`config.mk`:
```
export PLATFORM = asap7
export DESIGN_NAME = retire_trace_fifo
export DESIGN_NICKNAME = d
export VERILOG_FILES = /design/src/rtl/retire_trace_fifo.sv
export SDC_FILE = /design/constraint.sdc
export NUM_CORES = 1
export LEC_CHECK = 0
export ABC_AREA = 1
export BUFFER_PORTS_ARGS = -buffer_cell BUFx2_ASAP7_75t_R
export CAP_MARGIN = 30
export CORE_MARGIN = 1.2
export CORE_UTILIZATION = 63
export CORNER = WC
export CTS_CLUSTER_SIZE = 10
export DETAILED_ROUTE_END_ITERATION = 10
export PLACE_DENSITY_LB_ADDON = 0.2
export SLEW_MARGIN = 25
export SYNTH_ARGS = -nofsm -noshare
export SYNTH_HDL_FRONTEND = slang
export SYNTH_SLANG_ARGS = --single-unit
```
`constraint.sdc`:
```
# times in ps, capacitances in fF
create_clock -name clk -period 675 [get_ports clk]
set_clock_uncertainty 20 [all_clocks]
set_input_delay 33.75 -clock clk [delete_from_list [all_inputs] [get_ports clk]]
set_output_delay 33.75 -clock clk [all_outputs]
set_load 1 [all_outputs]
```
`src/rtl/retire_trace_fifo.sv`:
```
// Captures one trace record per retired instruction and drains it as four 32-bit words.
// Latency: a record written at edge N presents W0 on out_data in the cycle after N.
// Backpressure: out_data holds while out_ready is low; when full, new records are dropped and counted.
module retire_trace_fifo #(
  parameter int DEPTH = 8
) (
  input  logic        clk,
  input  logic        reset,
  input  logic        trace_en,
  input  logic        retire_valid,
  input  logic [31:0] retire_pc,
  input  logic [6:0]  retire_op,
  input  logic [4:0]  retire_rd,
  input  logic        retire_regwrite,
  input  logic [31:0] retire_result,
  input  logic        retire_dmem_we,
  input  logic [31:0] retire_dmem_addr,
  output logic        out_valid,
  output logic [31:0] out_data,
  output logic        out_last,
  input  logic        out_ready,
  output logic [15:0] drop_count,
  output logic [$clog2(DEPTH):0] fifo_level
);

  localparam int AW = $clog2(DEPTH);

  // Each entry holds the four output words pre-formatted; [0] is W0 (pc).
  logic [3:0][31:0] mem [DEPTH];

  logic [AW:0]  wr_ptr;
  logic [AW:0]  rd_ptr;
  logic [1:0]   wi;
  logic [15:0]  seq;
  logic         ovf_pend;

  logic         full;
  logic         empty;
  logic         capture;
  logic         push;
  logic         drop;
  logic         xfer;
  logic         pop;
  logic [31:0]  rec_w1;
  logic [31:0]  rec_w2;
  logic [3:0][31:0] new_rec;

  // Extra pointer MSB distinguishes full from empty when the index bits match.
  assign empty   = (wr_ptr == rd_ptr);
  assign full    = (wr_ptr[AW] != rd_ptr[AW]) && (wr_ptr[AW-1:0] == rd_ptr[AW-1:0]);

  assign capture = retire_valid && trace_en;
  assign push    = capture && !full;
  assign drop    = capture && full;

  assign out_valid  = !empty;
  assign xfer       = out_valid && out_ready;
  assign pop        = xfer && (wi == 2'd3);
  assign out_last   = out_valid && (wi == 2'd3);
  assign fifo_level = wr_ptr - rd_ptr;

  // Output word is a plain read of the head entry, so async reset clears it at once.
  assign out_data = out_valid ? mem[rd_ptr[AW-1:0]][wi] : 32'h0;

  assign rec_w1  = {seq, retire_op, retire_rd, retire_regwrite, retire_dmem_we, ovf_pend, 1'b0};
  assign rec_w2  = retire_regwrite ? retire_result : 32'h0;
  assign new_rec = {retire_dmem_addr, rec_w2, rec_w1, retire_pc};

  // Record storage; contents need no reset since pointers gate visibility.
  always_ff @(posedge clk) begin
    if (push) begin
      mem[wr_ptr[AW-1:0]] <= new_rec;
    end
  end

  // Write side: pointer, sequence number, overflow tagging and drop counter.
  always_ff @(posedge clk or posedge reset) begin
    if (reset) begin
      wr_ptr     <= '0;
      seq        <= 16'h0;
      ovf_pend   <= 1'b0;
      drop_count <= 16'h0;
    end else begin
      if (capture) begin
        seq <= seq + 16'd1;
      end
      if (push) begin
        wr_ptr   <= wr_ptr + (AW+1)'(1);
        ovf_pend <= 1'b0;
      end
      if (drop) begin
        ovf_pend <= 1'b1;
        if (drop_count != 16'hFFFF) begin
          drop_count <= drop_count + 16'd1;
        end
      end
    end
  end

  // Read side: word serializer; the head pops after its last word transfers.
  always_ff @(posedge clk or posedge reset) begin
    if (reset) begin
      rd_ptr <= '0;
      wi     <= 2'd0;
    end else if (xfer) begin
      wi <= wi + 2'd1;
      if (pop) begin
        rd_ptr <= rd_ptr + (AW+1)'(1);
      end
    end
  end

endmodule

```
==> results of run 1 <==
[power by group through the flow]
stage / Clock, uW / Combinational (uW) / Sequential [uW]
6_report: 1490 / 4500 / 3510
3_3_place_gp: 0 / 3980 / 3530
3_5_place_dp: 0 / 4040 / 3550
2_1_floorplan: 0 / 3430 / 3480
5_1_grt: 1540 / 4670 / 3560
4_1_cts: 1490 / 4390 / 3500
[critical path: stages (launching register included)]
cell and delay, ps:
DFFASRHQNx1 92, BUFx6f 44, BUFx12f 34, BUFx16f 35
BUFx12f 46, OR2x2 37, NAND2x1 22, AOI21x1 21
NOR2x1 32, NOR2x1 34, AOI21x1 39, BUFx3 38
[path summary, 6_finish.rpt]
check	end	slack [ps]	depth (start not counted)
setup / recovery	out_data[14]	-49	11
hold / removal	mem[5][3]$_DFFE_PP_	12	6
setup reg to reg	mem[4][126]$_DFFE_PP_	-7	10
hold reg to reg	mem[6][101]$_DFFE_PP_	54	1
max in group asynchronous	seq[4]$_DFFE_PP0P_	538	7
min in group asynchronous	seq[0]$_DFFE_PP0P_	31	7
[what timing repair did]
action / in CTS / in global routing
hold buffers: 570 / 0
pin swaps: 44 / 45
cloned: 18 / 2
endpoints found under the hold margin: 934 / 0
setup endpoints to repair: 33 / 89
resized for setup: 303 / 115
setup buffers: 39 / 14
[layout by cell type (no fill, tap or decap), types with 43 or more instances in the layout]
cell type,synthesis,routed
OA21x2,103,103
TIEHIx1,1,43
BUFx16f,0,130
OR2x2,50,50
NOR2x1,392,363
BUFx12f,89,51
AOI21x1,376,376
AOI22x1,111,111
NAND3x2,110,110
INVx1,83,76
BUFx2,379,805
BUFx6f,31,79
DFFASRHQNx1,43,43
BUFx3,127,79
NAND3x1,920,920
DFFHQNx1,1016,1016
AND2x2,89,86
NAND2x1,411,397
OAI21x1,1358,1358
[routing by layer]
metal / vias to the layer above / track usage
M1: 21000 / -
M4: 386 / 0.0335
M5: 0 / 0.0260
M3: 3982 / 0.341
M2: 34200 / 0.375
M6: 0 / 0
M7: - / 0
[sequential cells by signal (all words and copies together), names as in the netlist]
signal      flops
seq            16
wr_ptr          4
mem          1016
rd_ptr          4
wi              2
ovf_pend        1
drop_count     16
[cells by family (layout without fill, tap and decap cells)]
kind of cell / after synthesis / in the layout / synth area share
AO/OA/AOI/OAI: 1984 / 1984 / 0.261
AND/OR/NAND/NOR: 2009 / 2009 / 0.298
flip-flops: 1059 / 1059 / 0.350
adder cells (fa/ha/maj): 2 / 2 / 0.000457
buffers and inverters: 753 / 1308 / 0.0838
other: 1 / 43 / 0.0000490
XOR/XNOR: 40 / 40 / 0.00719
[area by class of cell]
| type | count | area share |
|---|---|---|
| Clock buffer | 130 | 0.0379 |
| Sequential cell | 1059 | 0.319 |
| Timing Repair Buffer | 1087 | 0.108 |
| Inverter | 88 | 0.00442 |
| Tap cell | 346 | 0.0103 |
| Timing Repair inverter | 1 | 0.0000595 |
| Tie cell | 43 | 0.00192 |
| Clock inverter | 2 | 0.000297 |
| Multi-Input combinational cell | 4035 | 0.518 |
[per-stage QoR]
stage          hold WS [ps]  std cells  cell area, um2  utilization
6_report               12.0       6791             981        0.700
3_3_place_gp           54.3       6005             875        0.624
4_1_cts               0.401       6769             973        0.695
3_5_place_dp           54.8       6010             876        0.626
5_1_grt                2.04       6791             981        0.700
2_1_floorplan          50.7       5890             894            -
==> flow_metrics.tcl, run 1 <==
set metrics [dict create \
    design.core.area_um2 1400 \
    relSlewSlack 0.274 \
    power_density_nw_per_um2 9690 \
    cp.required_ps 621 \
    fin_crit_ps 724 \
    max_freq_mhz 1380 \
    die_area_um2 1600 \
    num_antenna_cells 0 \
    setup_violations 42 \
    multi_input_area_um2 508 \
    yosysTopAreaCellShare 0.332 \
    cts_tree "built" \
    p_leak_uw 10.6 \
    status "complete, but fails checks" \
    grt_pass1_vias 53600 \
    yosys_warnings 1 \
    start_kind "flop" \
    clock_sinks 1059 \
    worst_slack_ps -48.9 \
    timing.setup.tns_ps -885 \
    cts.clk_slew.worst_paths_ps 17 \
    drt_iter0_markers 857 \
    io_pins 169 \
    dp_slack_ps 59.1 \
    crit_type "reg2out" \
    p_clk_frac 0.157 \
    die_w_um 40.0 \
    via_per_inst 8.77 \
    cp.arrival_ps 670 \
    top_layer "M5" \
    synth_flop_cell "DFFHQNx1" \
    fillers 6719 \
    postSynthCellCount 5848 \
    grt_max_degree 52 \
    synth.avg_cell_area_um2 0.153 \
    grt_pass1_wl_um 32300 \
    ant_nets 0 \
    final_max_slew_viol_count 0 \
    wl_per_cell_um 3.21 \
    finalHoldViolations 0 \
    cp_max_fo 13 \
    critPathLaunch "rd_ptr[0]$_DFFE_PP0P_" \
    area_growth_syn_to_layout_pct 9.87 \
    worst_pin_slew_ps 232 \
    m3_length_um 11200 \
    netlist_top_cells_count "OAI21x1 (1358), DFFHQNx1 (1016), NAND3x1 (920)" \
    drtPass1Iterations 5 \
    final_nets 6547 \
    combinationalPowerShare 0.474 \
    htree_num_levels 3 \
    start_util 0.637 \
    switchingPower_uw 3910 \
    worstHoldStart "retire_pc[3]" \
    wirelength_um 21800 \
    endpoint_kind "output port" \
    cts_root_buffer "BUFx8" \
    period_share 1.07 \
    die_y_um 40.0 \
    design_power_total_uw 9500 \
    rsz0062_at_grt "yes" \
    min_path_type "in2reg" \
    yosys-top-cells-area "DFFHQNx1 (33%), OAI21x1 (18%), NAND3x1 (17%), AOI21x1 (4.9%), NAND2x1 (4.0%)" \
    grt_overflow 0 \
    route.m4.wl_um 2540 \
    io_buffer_count 168 \
    regArea_um2 313 \
    cts_buffers 115 \
    synth_top_cell_by_area "DFFHQNx1" \
    ys_ff_latch 1059 \
    p_int_uw 5590 \
    peakVddDrop_v 0.00583 \
    gp_congestion 0.574 \
    ys_async_sr_fraction 0.0406 \
    insertion_delay_ps 168 \
    timing.max_cap.violations 0 \
    clock_path_buffers 3 \
    swShare 0.411 \
    rr_startpoint "rd_ptr[0]$_DFFE_PP0P_" \
    netlist_area_um2 893 \
    violations "negative setup slack" \
    p_seq_frac 0.369 \
    yosysSeqAreaShare 0.350 \
    dpl.hpwl_um 13200 \
    rows 138 \
    grt_use_total 0.160 \
    drive_gt1_frac 0.259 \
    wl_m2_um 7570 \
    dr_total_vias 59500 \
    synthDistinctLibCells 37 \
    drc 0 \
    yosysMostFrequentCell "OAI21x1" \
]
(Power assumes the default switching activity.)
==> run 2: changes to the inputs <==
CORE_UTILIZATION = 34   (was 63)
==> flow_metrics.tcl, run 2 (same netlist as run 1, synthesis figures left out) <==
set metrics [dict create \
    power_density_nw_per_um2 10000 \
    dpl.hpwl_um 15800 \
    grt_pass1_vias 51800 \
    grt_max_degree 48 \
    die_area_um2 2880 \
    period_share 1.08 \
    cts_tree "built" \
    fin_crit_ps 728 \
    dp_slack_ps 47.0 \
    path_delay_family "buffers and inverters" \
    grt_overflow 0 \
    worst_pin_slew_ps 240 \
    crit_slowest_cell "DFFASRHQNx1" \
    clock_path_buffers 3 \
    cp_max_fo 15 \
    p_clk_frac 0.197 \
    cp_cell_sequence "BUFx6f -> INVx11 -> NOR2x2 -> BUFx16f -> AOI22x1 -> AOI21x1 -> NOR2x1 -> NOR2x1 -> AOI21x1 -> BUFx3" \
    holdWs_ps 21.3 \
    setup_violations 32 \
    design.core.area_um2 2610 \
    status "complete, but fails checks" \
    io_buffer_count 168 \
    endpoint_kind "output port" \
    max_stage_delay_ps 100 \
    peakVddDrop_v 0.00444 \
    drive_gt1_frac 0.252 \
    relSlewSlack 0.251 \
    cts.clk_slew.worst_paths_ps 18 \
    largest_reg_flops 1016 \
    start_util 0.342 \
    num_antenna_cells 0 \
    dpl-instance-area_um2 891 \
    area_growth_syn_to_layout_pct 12.0 \
    io_pins 169 \
    p_seq_frac 0.349 \
    drc 0 \
    final_common_cell "OAI21x1" \
    cp.required_ps 621 \
    final_nets 6462 \
    htree_num_levels 3 \
    final_cell_mix "OAI21x1 (1358), DFFHQNx1 (1016), NAND3x1 (920), BUFx2 (672), NAND2x1 (400)" \
    cts_root_buffer "BUFx16f" \
    wirelength_um 25000 \
    min_path_type "in2reg" \
    ant_nets 0 \
    cp.arrival_ps 674 \
    start_kind "flop" \
    fillers 12200 \
    design_power_total_uw 10000 \
    p_int_uw 6020 \
    p_leak_uw 11.0 \
    final_util 0.383 \
    final_max_slew_viol_count 0 \
    timing.max_cap.violations 0 \
    worst_slack_ps -53.0 \
    insertion_delay_ps 145 \
    wl_per_cell_um 3.61 \
    drt_iter0_markers 721 \
    grt_pass1_wl_um 35400 \
    critPathBufInv 4 \
    gp_congestion 0.564 \
    die_w_um 53.6 \
    swShare 0.399 \
    combinationalPowerShare 0.454 \
    die_y_um 53.6 \
    cts_buffers 115 \
    dr_total_vias 58400 \
    via_per_inst 8.42 \
    grt_use_total 0.101 \
    max_freq_mhz 1370 \
    drtPass1Iterations 7 \
    rows 189 \
    violations "negative setup slack" \
    crit_type "reg2out" \
    finalHoldViolations 0 \
    rsz0062_at_grt "yes" \
    clock_sinks 1059 \
    switchingPower_uw 4010 \
    final_area_um2 999 \
]
## run 2: cell type report
class	count	area (um2)	area share
well taps	569	16.6	0.0166
inverters	88	4.36	0.00436
repair buffers	1003	102	0.102
clock inverters	4	1.28	0.00128
tie cells	43	1.88	0.00188
flip-flops and latches	1059	313	0.313
multi-input cells	4035	509	0.509
clock buffers	132	51.6	0.0516
## run 2: final timing paths
check | start | end | slack [ps] | depth (start not counted)
max | rd_ptr[0]$_DFFE_PP0P_ | out_data[16] | -53 | 10
min reg2reg | mem[6][105]$_DFFE_PP_ | mem[6][105]$_DFFE_PP_ | 54 | 1
max reg2reg | rd_ptr[0]$_DFFE_PP0P_ | mem[0][9]$_DFFE_PP_ | -2 | 11
min in group asynchronous | reset | seq[5]$_DFFE_PP0P_ | 33 | 6
min | retire_pc[30] | mem[2][30]$_DFFE_PP_ | 21 | 6
max in group asynchronous | reset | seq[3]$_DFFE_PP0P_ | 539 | 6
## run 2: per-layer routing
layer / up-vias / global-route usage / routed length (um)
M7: - / 0 / 0
M6: 0 / 0 / 6
M5: 4 / 0.0123 / 409
M4: 315 / 0.0216 / 1660
M3: 2427 / 0.210 / 12400
M2: 34800 / 0.246 / 10500
M1: 20800 / - / -
## run 2: stage by stage
stage                     TNS (ps)  instances
after floorplan                  0       5890
after global placement           0       6305
after detailed placement         0       6307
after CTS                    -1146       6876
after global routing         -1773       6933
final                         -794       6933
## run 2: power groups by stage
stage	clock [uW]	combinational, uW	sequential [uW]
after detailed placement	0	4200	3550
final	1980	4560	3500
after global placement	0	4180	3540
after floorplan	0	3430	3480
after global routing	2050	4770	3550
after CTS	2000	4490	3500
## run 2: tightest hold or removal path, delay by kind of cell
| kind | cells | cell delay, ps |
|---|---|---|
| compound gates | 1 | 13 |
| simple gates | 1 | 35 |
| buf+inv | 4 | 125 |
## run 2: what timing repair did
action                                  in CTS  in global routing
pin swaps                                   86                 39
hold endpoints to repair                   911                 20
gates cloned                                14                 14
endpoints found under the setup margin      35                195
hold buffers                               395                  1
resized for setup                          289                102
setup buffers                               25                 38
